===== src/rtl/sudoku_board_serializer.sv =====
// Streams a snapshotted 9x9 BCD Sudoku board as ASCII text: 9 rows of 9 characters, each row
// ended by CR LF, one byte per valid/ready handshake.
module sudoku_board_serializer #(
    parameter int unsigned GRID_SIZE = 9
) (
    input  logic                                  clk_in,
    input  logic                                  reset_n_in,
    input  logic [GRID_SIZE*GRID_SIZE*4-1:0]      board_in,
    input  logic                                  start_in,
    output logic                                  busy_out,
    output logic [7:0]                            data_out,
    output logic                                  valid_out,
    input  logic                                  ready_in,
    output logic                                  done_out
);

    localparam int unsigned BoardBits = GRID_SIZE * GRID_SIZE * 4;
    localparam logic [3:0]  LastIdx   = 4'(GRID_SIZE - 1);

    localparam logic [1:0] StIdle = 2'd0;
    localparam logic [1:0] StCell = 2'd1;
    localparam logic [1:0] StCr   = 2'd2;
    localparam logic [1:0] StLf   = 2'd3;

    logic [1:0]           state_q, state_d;
    logic [3:0]           row_q, row_d;
    logic [3:0]           col_q, col_d;
    logic [BoardBits-1:0] snap_q, snap_d;
    logic                 done_q, done_d;

    logic       xfer;
    logic [6:0] cell_idx;
    logic [8:0] bit_hi;
    logic [3:0] cell_nib;

    // Row-major cell index; cell (0,0) lives in the most significant nibble.
    assign cell_idx = ({3'b000, row_q} * 7'd9) + {3'b000, col_q};
    assign bit_hi   = 9'(BoardBits - 1) - {cell_idx, 2'b00};
    assign cell_nib = snap_q[bit_hi -: 4];

    assign valid_out = (state_q != StIdle);
    assign busy_out  = (state_q != StIdle);
    assign done_out  = done_q;
    assign xfer      = valid_out && ready_in;

    always_comb begin
        data_out = 8'h00;
        case (state_q)
            StCell: begin
                if (cell_nib == 4'd0) begin
                    data_out = 8'h2E;
                end else if (cell_nib <= 4'd9) begin
                    data_out = 8'h30 + {4'h0, cell_nib};
                end else begin
                    data_out = 8'h3F;
                end
            end
            StCr:    data_out = 8'h0D;
            StLf:    data_out = 8'h0A;
            default: data_out = 8'h00;
        endcase
    end

    always_comb begin
        state_d = state_q;
        row_d   = row_q;
        col_d   = col_q;
        snap_d  = snap_q;
        done_d  = 1'b0;
        case (state_q)
            StIdle: begin
                if (start_in) begin
                    snap_d  = board_in;
                    row_d   = 4'd0;
                    col_d   = 4'd0;
                    state_d = StCell;
                end
            end
            StCell: begin
                if (xfer) begin
                    if (col_q < LastIdx) begin
                        col_d = col_q + 4'd1;
                    end else begin
                        col_d   = 4'd0;
                        state_d = StCr;
                    end
                end
            end
            StCr: begin
                if (xfer) begin
                    state_d = StLf;
                end
            end
            StLf: begin
                if (xfer) begin
                    if (row_q < LastIdx) begin
                        row_d   = row_q + 4'd1;
                        state_d = StCell;
                    end else begin
                        state_d = StIdle;
                        done_d  = 1'b1;
                    end
                end
            end
            default: state_d = StIdle;
        endcase
    end

    always_ff @(posedge clk_in) begin
        if (!reset_n_in) begin
            state_q <= StIdle;
            row_q   <= 4'd0;
            col_q   <= 4'd0;
            snap_q  <= '0;
            done_q  <= 1'b0;
        end else begin
            state_q <= state_d;
            row_q   <= row_d;
            col_q   <= col_d;
            snap_q  <= snap_d;
            done_q  <= done_d;
        end
    end

endmodule


===== config.mk =====
export PLATFORM = ihp-sg13g2
export DESIGN_NAME = sudoku_board_serializer
export DESIGN_NICKNAME = d
export VERILOG_FILES = /design/src/rtl/sudoku_board_serializer.sv
export SDC_FILE = /design/constraint.sdc
export NUM_CORES = 1
export LEC_CHECK = 0
export BUFFER_PORTS_ARGS = -buffer_cell sg13g2_buf_2
export CORE_ASPECT_RATIO = 0.8
export CORE_UTILIZATION = 45
export CTS_CLUSTER_DIAMETER = 150
export DETAILED_ROUTE_END_ITERATION = 12
export PLACE_DENSITY = 0.64
export SYNTH_ARGS = -nofsm -noshare
export SYNTH_HDL_FRONTEND = slang
export SYNTH_SLANG_ARGS = --single-unit

===== constraint.sdc =====
create_clock -name clk_in -period 4.8 [get_ports clk_in]
set_input_delay 1.2 -clock clk_in [delete_from_list [all_inputs] [get_ports clk_in]]
set_output_delay 1.2 -clock clk_in [all_outputs]
set_load 0.02 [all_outputs]

==> results of run 1 <==
-- cell families after synthesis --
logic type                Yosys count
AOI/OAI and AO/OA                 555
xor gates and xnor gates           14
buffers and inverters             255
DFF                               335
muxes                             191
other                               2
and+or+nand+nor                   980
-- cell type report --
cell class / instances / area (µm²)
Sequential cell: 335 / 16400
Tie cell: 337 / 2450
Multi-Input combinational cell: 1740 / 18000
Inverter: 28 / 154
Clock buffer: 57 / 2590
Fill cell: 4556 / 36000
Timing Repair Buffer: 611 / 5060
Clock inverter: 1 / 5.44
-- sequential cells by signal, indices dropped and copies added, names as in the netlist --
register / flops
snap_q: 324
state_q: 2
row_q: 4
done_out: 1
col_q: 4
-- layer usage --
metal	wire length, µm	share of wire, %
Metal5	303	0.33
Metal4	2550	2.8
Metal3	43200	47
Metal2	45200	50
-- worst paths after layout --
kind	end	slack, ns	cells after the start
max	data_out[3]	0.30	18
min	snap_q[302]	0.30	2
max reg2reg	snap_q[83]	2.60	11
min reg2reg	snap_q[302]	0.30	2
-- what timing repair did --
action | in CTS | in global routing
setup buffers | 0 | 4
setup endpoints to repair | 0 | 2
hold endpoints to repair | 0 | 0
gates resized for setup | 0 | 0
hold buffers | 0 | 0
-- where the power goes --
| group | switching (mW) | total [mW] | internal [mW] |
|---|---|---|---|
| clock | 0.880 | 2.61 | 1.73 |
| sequential | 0.0705 | 4.03 | 3.96 |
| combinational | 0.351 | 0.686 | 0.335 |
-- through the flow --
stage               worst slack [ns]  instances  util, %  power (mW)  hold slack, ns
finish                         0.302       3109     55.4        7.32           0.304
floorplan                       1.47       2667        -        4.48           0.281
CTS                            0.216       3105     55.3        7.34           0.307
global placement               0.619       3047     52.1        4.72           0.293
detailed placement             0.575       3047     52.1        4.74           0.299
global route                 0.00619       3109     55.4        7.53           0.315
-- critical path, delay by kind of cell, from the launching register on --
kind,cells,cell delay (ns)
buf+inv,8,1.42
flops,1,0.25
simple gates,3,0.32
compound gates,3,0.30
mux,4,0.72
-- cell usage in the layout, fill, tap and decap left out, drive strengths merged --
cell,instances
nand4,7
xor2,4
nand2b,372
nand3b,1
nand2,419
nor4,11
a21oi,396
inv,29
nand3,52
mux2,147
and2,17
buf,668
a21o,21
nor2,56
dfrbpq,335
and4,1
or3,6
nor3,18
nor2b,3
tielo,2
or2,10
a221oi,29
a22oi,27
tiehi,335
mux4,44
xnor2,10
or4,3
and3,4
o21ai,82
==> impl_metrics.yaml, run 1 <==
setup_path:
  cp_cell_sequence: "buf_1 -> buf_1 -> buf_2 -> buf_1 -> buf_1 -> buf_1 -> mux2_1 -> nor2_1 -> a21oi_1 -> mux4_1 -> mux2_1 -> mux2_1 -> a221oi_1 -> buf_2 -> and4_1 -> o21ai_1 -> nand2_1 -> buf_2"
  cp_slowest_cell: "dfrbpq_1"
  crit_type: "register to primary output"
  critPathMaxFanout: 8
  crit_path_frequent_cell: "buf_1"
  arrival_ns: 3.30
  start_kind: "register"
  startpoint: "row_q[0]"
  cpPeakStageDelay_ns: 0.25
  crit_required_ns: 3.60
  reg2reg_from: "state_q[0]"
  crit_path_end_kind: "primary output"
pwr:
  ir_worst_vdd_uv: 8570
  cellPowerDensity_nw_per_um2: 164
  p_leak_nw: 2470
floorplanning:
  dieArea_um2: 103000
  initial_core_util_pct: 45.4
  fp.dieH_um: 290
  io_pins: 339
  tap_cells: 0
  rows: 67
  core_region_area_um2: 80700
  die_width_um: 354
routing:
  vias: 18167
  ant_nets: 0
  vias_per_cell: 5.84
  first_pass_iters: 5
  routedWlPerCell_um: 29.3
  drc: 0
  initialDrtViolationCount: 971
  routed_wl_mm: 91.2
sta:
  finalCritPeriodShare_pct: 93.7
  max_freq_ghz: 0.222
  finalMaxSlewViolations: 0
  worst_slew_margin_rel_pct: 75.2
  fin_crit_ns: 4.50
  finalSetupViolCount: 0
  worst_pin_slew_ns: 0.622
  hold_viol_final: 0
  drv_fanout: 0
  skew_ns: 0.0108
  rsz0062_at_grt: "false"
  fin_setup_tns_ns: 0
placement:
  hpwlAfterDp_mm: 74.6
  gp_congestion: 0.589
  dpl-instance-area_um2: 42100
  port-buffer-count: 336
synth:
  synth_largest_area_cell: "dfrbpq_1"
  synth.area.top_cells: "dfrbpq_1, a21oi_1, nand2b_1"
  synth_common_cells: "nand2_1, a21oi_1, nand2b_1"
  synth_area_um2: 36600
  synth.area.mux_share_pct: 11.9
  synthFlopType: "dfrbpq_1"
  synth_xor_area_share_pct: 0.555
  syn_avg_cell_area_um2: 15.7
  synthCells: 2332
  synth_compound_area_share_pct: 14.6
  synth-simple-area-share_pct: 22.2
  yosysSeqAreaShare_pct: 44.8
  synth_seq_cells: 335
  synth_top_area_share_pct: 44.8
  yosysUniqueCellTypes: 37
  synth.most_common_cell: "nand2_1"
  ys_warn_count: 1
  synth_comb_area_leader: "simple AND/OR/NAND/NOR gates"
worst_hold_path:
  hold_path.startpoint: "snap_q[302]"
  hp-class: "register to register"
global_route:
  overflow: 0
  use_metal4_pct: 0.108
  grt_pass1_wl_mm: 136
  grt_pass1_vias: 19100
  grt_max_degree: 9
  grtUsagemetal2_pct: 26.1
  antenna_found_initial: 0
  metal3_usage_pct: 19.7
  grt-busiest-layer: "Metal2"
  grtUsageTotal_pct: 11.3
clock_network:
  clockRootBuffer: "buf_16"
  cts_tree: "done"
  cts_made_buffers: 51
  htree_levels: 3
  clkLatencyLatePin_ns: 0.28
  cts.sinks: 335
  cts.clk_slew.worst_paths_ns: 0.03
  clockBufferDepth: 3
flow_run:
  drv_cap: 0
outcome:
  outcome: "finished, final reports clean"
final_layout:
  area_delta_synth_final_pct: 22.0
  layout-drive-gt1-share_pct: 13.2
  layout.nets: 3432
  antennaDiodeCount: 0
  design_area_um2: 44700
No activity file was read; power rests on OpenSTA's default activity.
==> inputs of run 2 (changes only) <==
--- a/config.mk
+++ b/config.mk
@@ -10,7 +10,9 @@
 export CORE_UTILIZATION = 45
 export CTS_CLUSTER_DIAMETER = 150
 export DETAILED_ROUTE_END_ITERATION = 12
+export HOLD_SLACK_MARGIN = 0.03
 export PLACE_DENSITY = 0.64
+export REMOVE_ABC_BUFFERS = 1
 export SYNTH_ARGS = -nofsm -noshare
 export SYNTH_HDL_FRONTEND = slang
 export SYNTH_SLANG_ARGS = --single-unit
==> run 2 against run 1 <==
Net effect:
- sequential share of layout area decreased by 0.11 points
- largest cell class unchanged
- combinational power barely moved
- register-to-register slack better by 0.11 ns
==> impl_metrics.yaml, run 2 (synthesized netlist as in run 1, its figures left out) <==
outcome:
  outcome: "finished, final reports clean"
placement:
  post-place-cells: 3057
  hpwlAfterDp_mm: 71.6
  place_worst_setup_slack_ns: 0.449
  port-buffer-count: 336
  gp_congestion: 0.578
  dpl-instance-area_um2: 42200
setup_path:
  worst-r2r-cell-count: 10
  start_kind: "register"
  r2r_slack_ns: 2.71
  reg2reg_from: "state_q[1]"
  critPathMaxFanout: 8
  cp_cell_sequence: "buf_1 -> a22oi_1 -> o21ai_1 -> a21oi_1 -> o21ai_1 -> nand2_2 -> buf_4 -> mux2_1 -> mux4_1 -> a22oi_1 -> nand3_1 -> mux2_1 -> a21oi_1 -> buf_2"
  r2r-end: "snap_q[132]"
  cpPeakStageDelay_ns: 0.35
  critPathBufInv: 3
  crit_type: "register to primary output"
  cp_slowest_cell: "o21ai_1"
  cp_top_family: "compound AO/OA/AOI/OAI gates"
  crit_required_ns: 3.60
  crit_path_end_kind: "primary output"
  arrival_ns: 3.36
sta:
  worst_pin_slew_ns: 0.700
  whs_ns: 0.301
  hold_viol_final: 0
  finalMaxSlewViolations: 0
  max_freq_ghz: 0.219
  finalSetupViolCount: 0
  drv_fanout: 0
  finalCritPeriodShare_pct: 95.0
  fin_crit_ns: 4.56
  rsz0062_at_grt: "false"
  skew_ns: 0.00496
  setup_ws_ns: 0.241
  worst_slew_margin_rel_pct: 72.1
clock_network:
  cts_setup_buffers: 0
  clockRootBuffer: "buf_16"
  ctsHoldBuffers: 0
  clkLatencyLatePin_ns: 0.28
  cts_made_buffers: 51
  htree_levels: 3
  cts.clk_slew.worst_paths_ns: 0.03
  cts.repair.resized: 0
  cts.sinks: 335
  cts_tree: "done"
  clockBufferDepth: 3
flow_run:
  drv_cap: 0
final_layout:
  layout.nets: 3447
  multiInputGateArea_um2: 18000
  design_area_um2: 44800
  top_register: "snap_q"
  antennaDiodeCount: 0
  mostFrequentLayoutCells: "nand2_1, a21oi_1, nand2b_1"
  fill_cells: 4468
  instances_no_fill: 3124
  layout_commonest_cell: "nand2_1"
  reg_top3: "snap_q x324, col_q x4, row_q x4"
  area_delta_synth_final_pct: 22.4
  largest_reg_flops: 324
  regArea_um2: 16400
  layout-drive-gt1-share_pct: 13.5
global_route:
  antenna_found_initial: 0
  grt_pass1_vias: 18826
  grt_max_degree: 9
  grtUsageTotal_pct: 10.9
  grt_pass1_wl_mm: 132
  overflow: 0
worst_hold_path:
  hp-class: "register to register"
  hold_path.startpoint: "snap_q[101]"
  holdPathStages: 2
  hold_path_end: "snap_q[101]"
routing:
  initialDrtViolationCount: 885
  vias: 18048
  ant_nets: 0
  drc: 0
  vias_per_cell: 5.78
  first_pass_iters: 5
  routed_wl_mm: 88.2
  routedWlPerCell_um: 28.2
floorplanning:
  initial_core_util_pct: 45.4
  fp.dieH_um: 290
  rows: 67
  core_region_area_um2: 80700
  tap_cells: 0
  dieArea_um2: 103000
  die_width_um: 354
  io_pins: 339
pwr:
  cellPowerDensity_nw_per_um2: 164
  p_leak_nw: 2470
  power_mw: 7.33
  ir_worst_vdd_uv: 9360
-- run 2: cell count changes in the layout (fill, tap and decap cells not counted), sizes merged --
cell / previous run / this run
buf: 668 / 683
-- run 2: per-stage QoR --
| step | util, % | setup TNS, ns |
|---|---|---|
| after floorplan | - | -766.07 |
| after global placement | 52.2 | 0 |
| after detailed placement | 52.2 | 0 |
| after CTS | 55.4 | 0 |
| after global routing | 55.5 | 0 |
| final | 55.5 | 0 |
-- run 2: how the worst max path moves through the flow --
stage          cells past startpoint           to  slack (ns)      from
4_1_cts                           14  data_out[3]        0.08  col_q[1]
2_1_floorplan                      6     col_q[0]       -2.79  start_in
3_3_place_gp                      14  data_out[3]        0.49  col_q[1]
6_report                          14  data_out[1]        0.24  row_q[1]
5_1_grt                           15  data_out[1]        0.03  row_q[0]
3_5_place_dp                      14  data_out[3]        0.45  col_q[1]
-- run 2: cell type report --
type / count / share of cell area [%]
Timing Repair Buffer: 626 / 11.6
Clock buffer: 57 / 5.77
Inverter: 28 / 0.344
Tie cell: 337 / 5.46
Multi-Input combinational cell: 1740 / 40.2
Sequential cell: 335 / 36.6
Clock inverter: 1 / 0.0121
-- run 2: report_power, final --
part / internal [mW] / switching (mW)
Combinational: 0.338 / 0.346
Clock: 1.73 / 0.891
Sequential: 3.96 / 0.0660
Total: 6.02 / 1.30
-- run 2: per-layer routing --
| layer | up-vias | global-route usage, % | routed length [µm] |
|---|---|---|---|
| Metal1 | 9483 | - | - |
| Metal2 | 8209 | 24.8 | 44100 |
| Metal3 | 354 | 19.0 | 42100 |
| Metal4 | 2 | 0.232 | 2040 |
| Metal5 | - | 0 | 0 |
-- run 2: tightest hold or removal path: cells and delay by family (launching register included) --
family,cells,cell delay (ns)
AND/OR/NAND/NOR,1,0.04
AO/OA/AOI/OAI,1,0.05
flip-flops,1,0.17
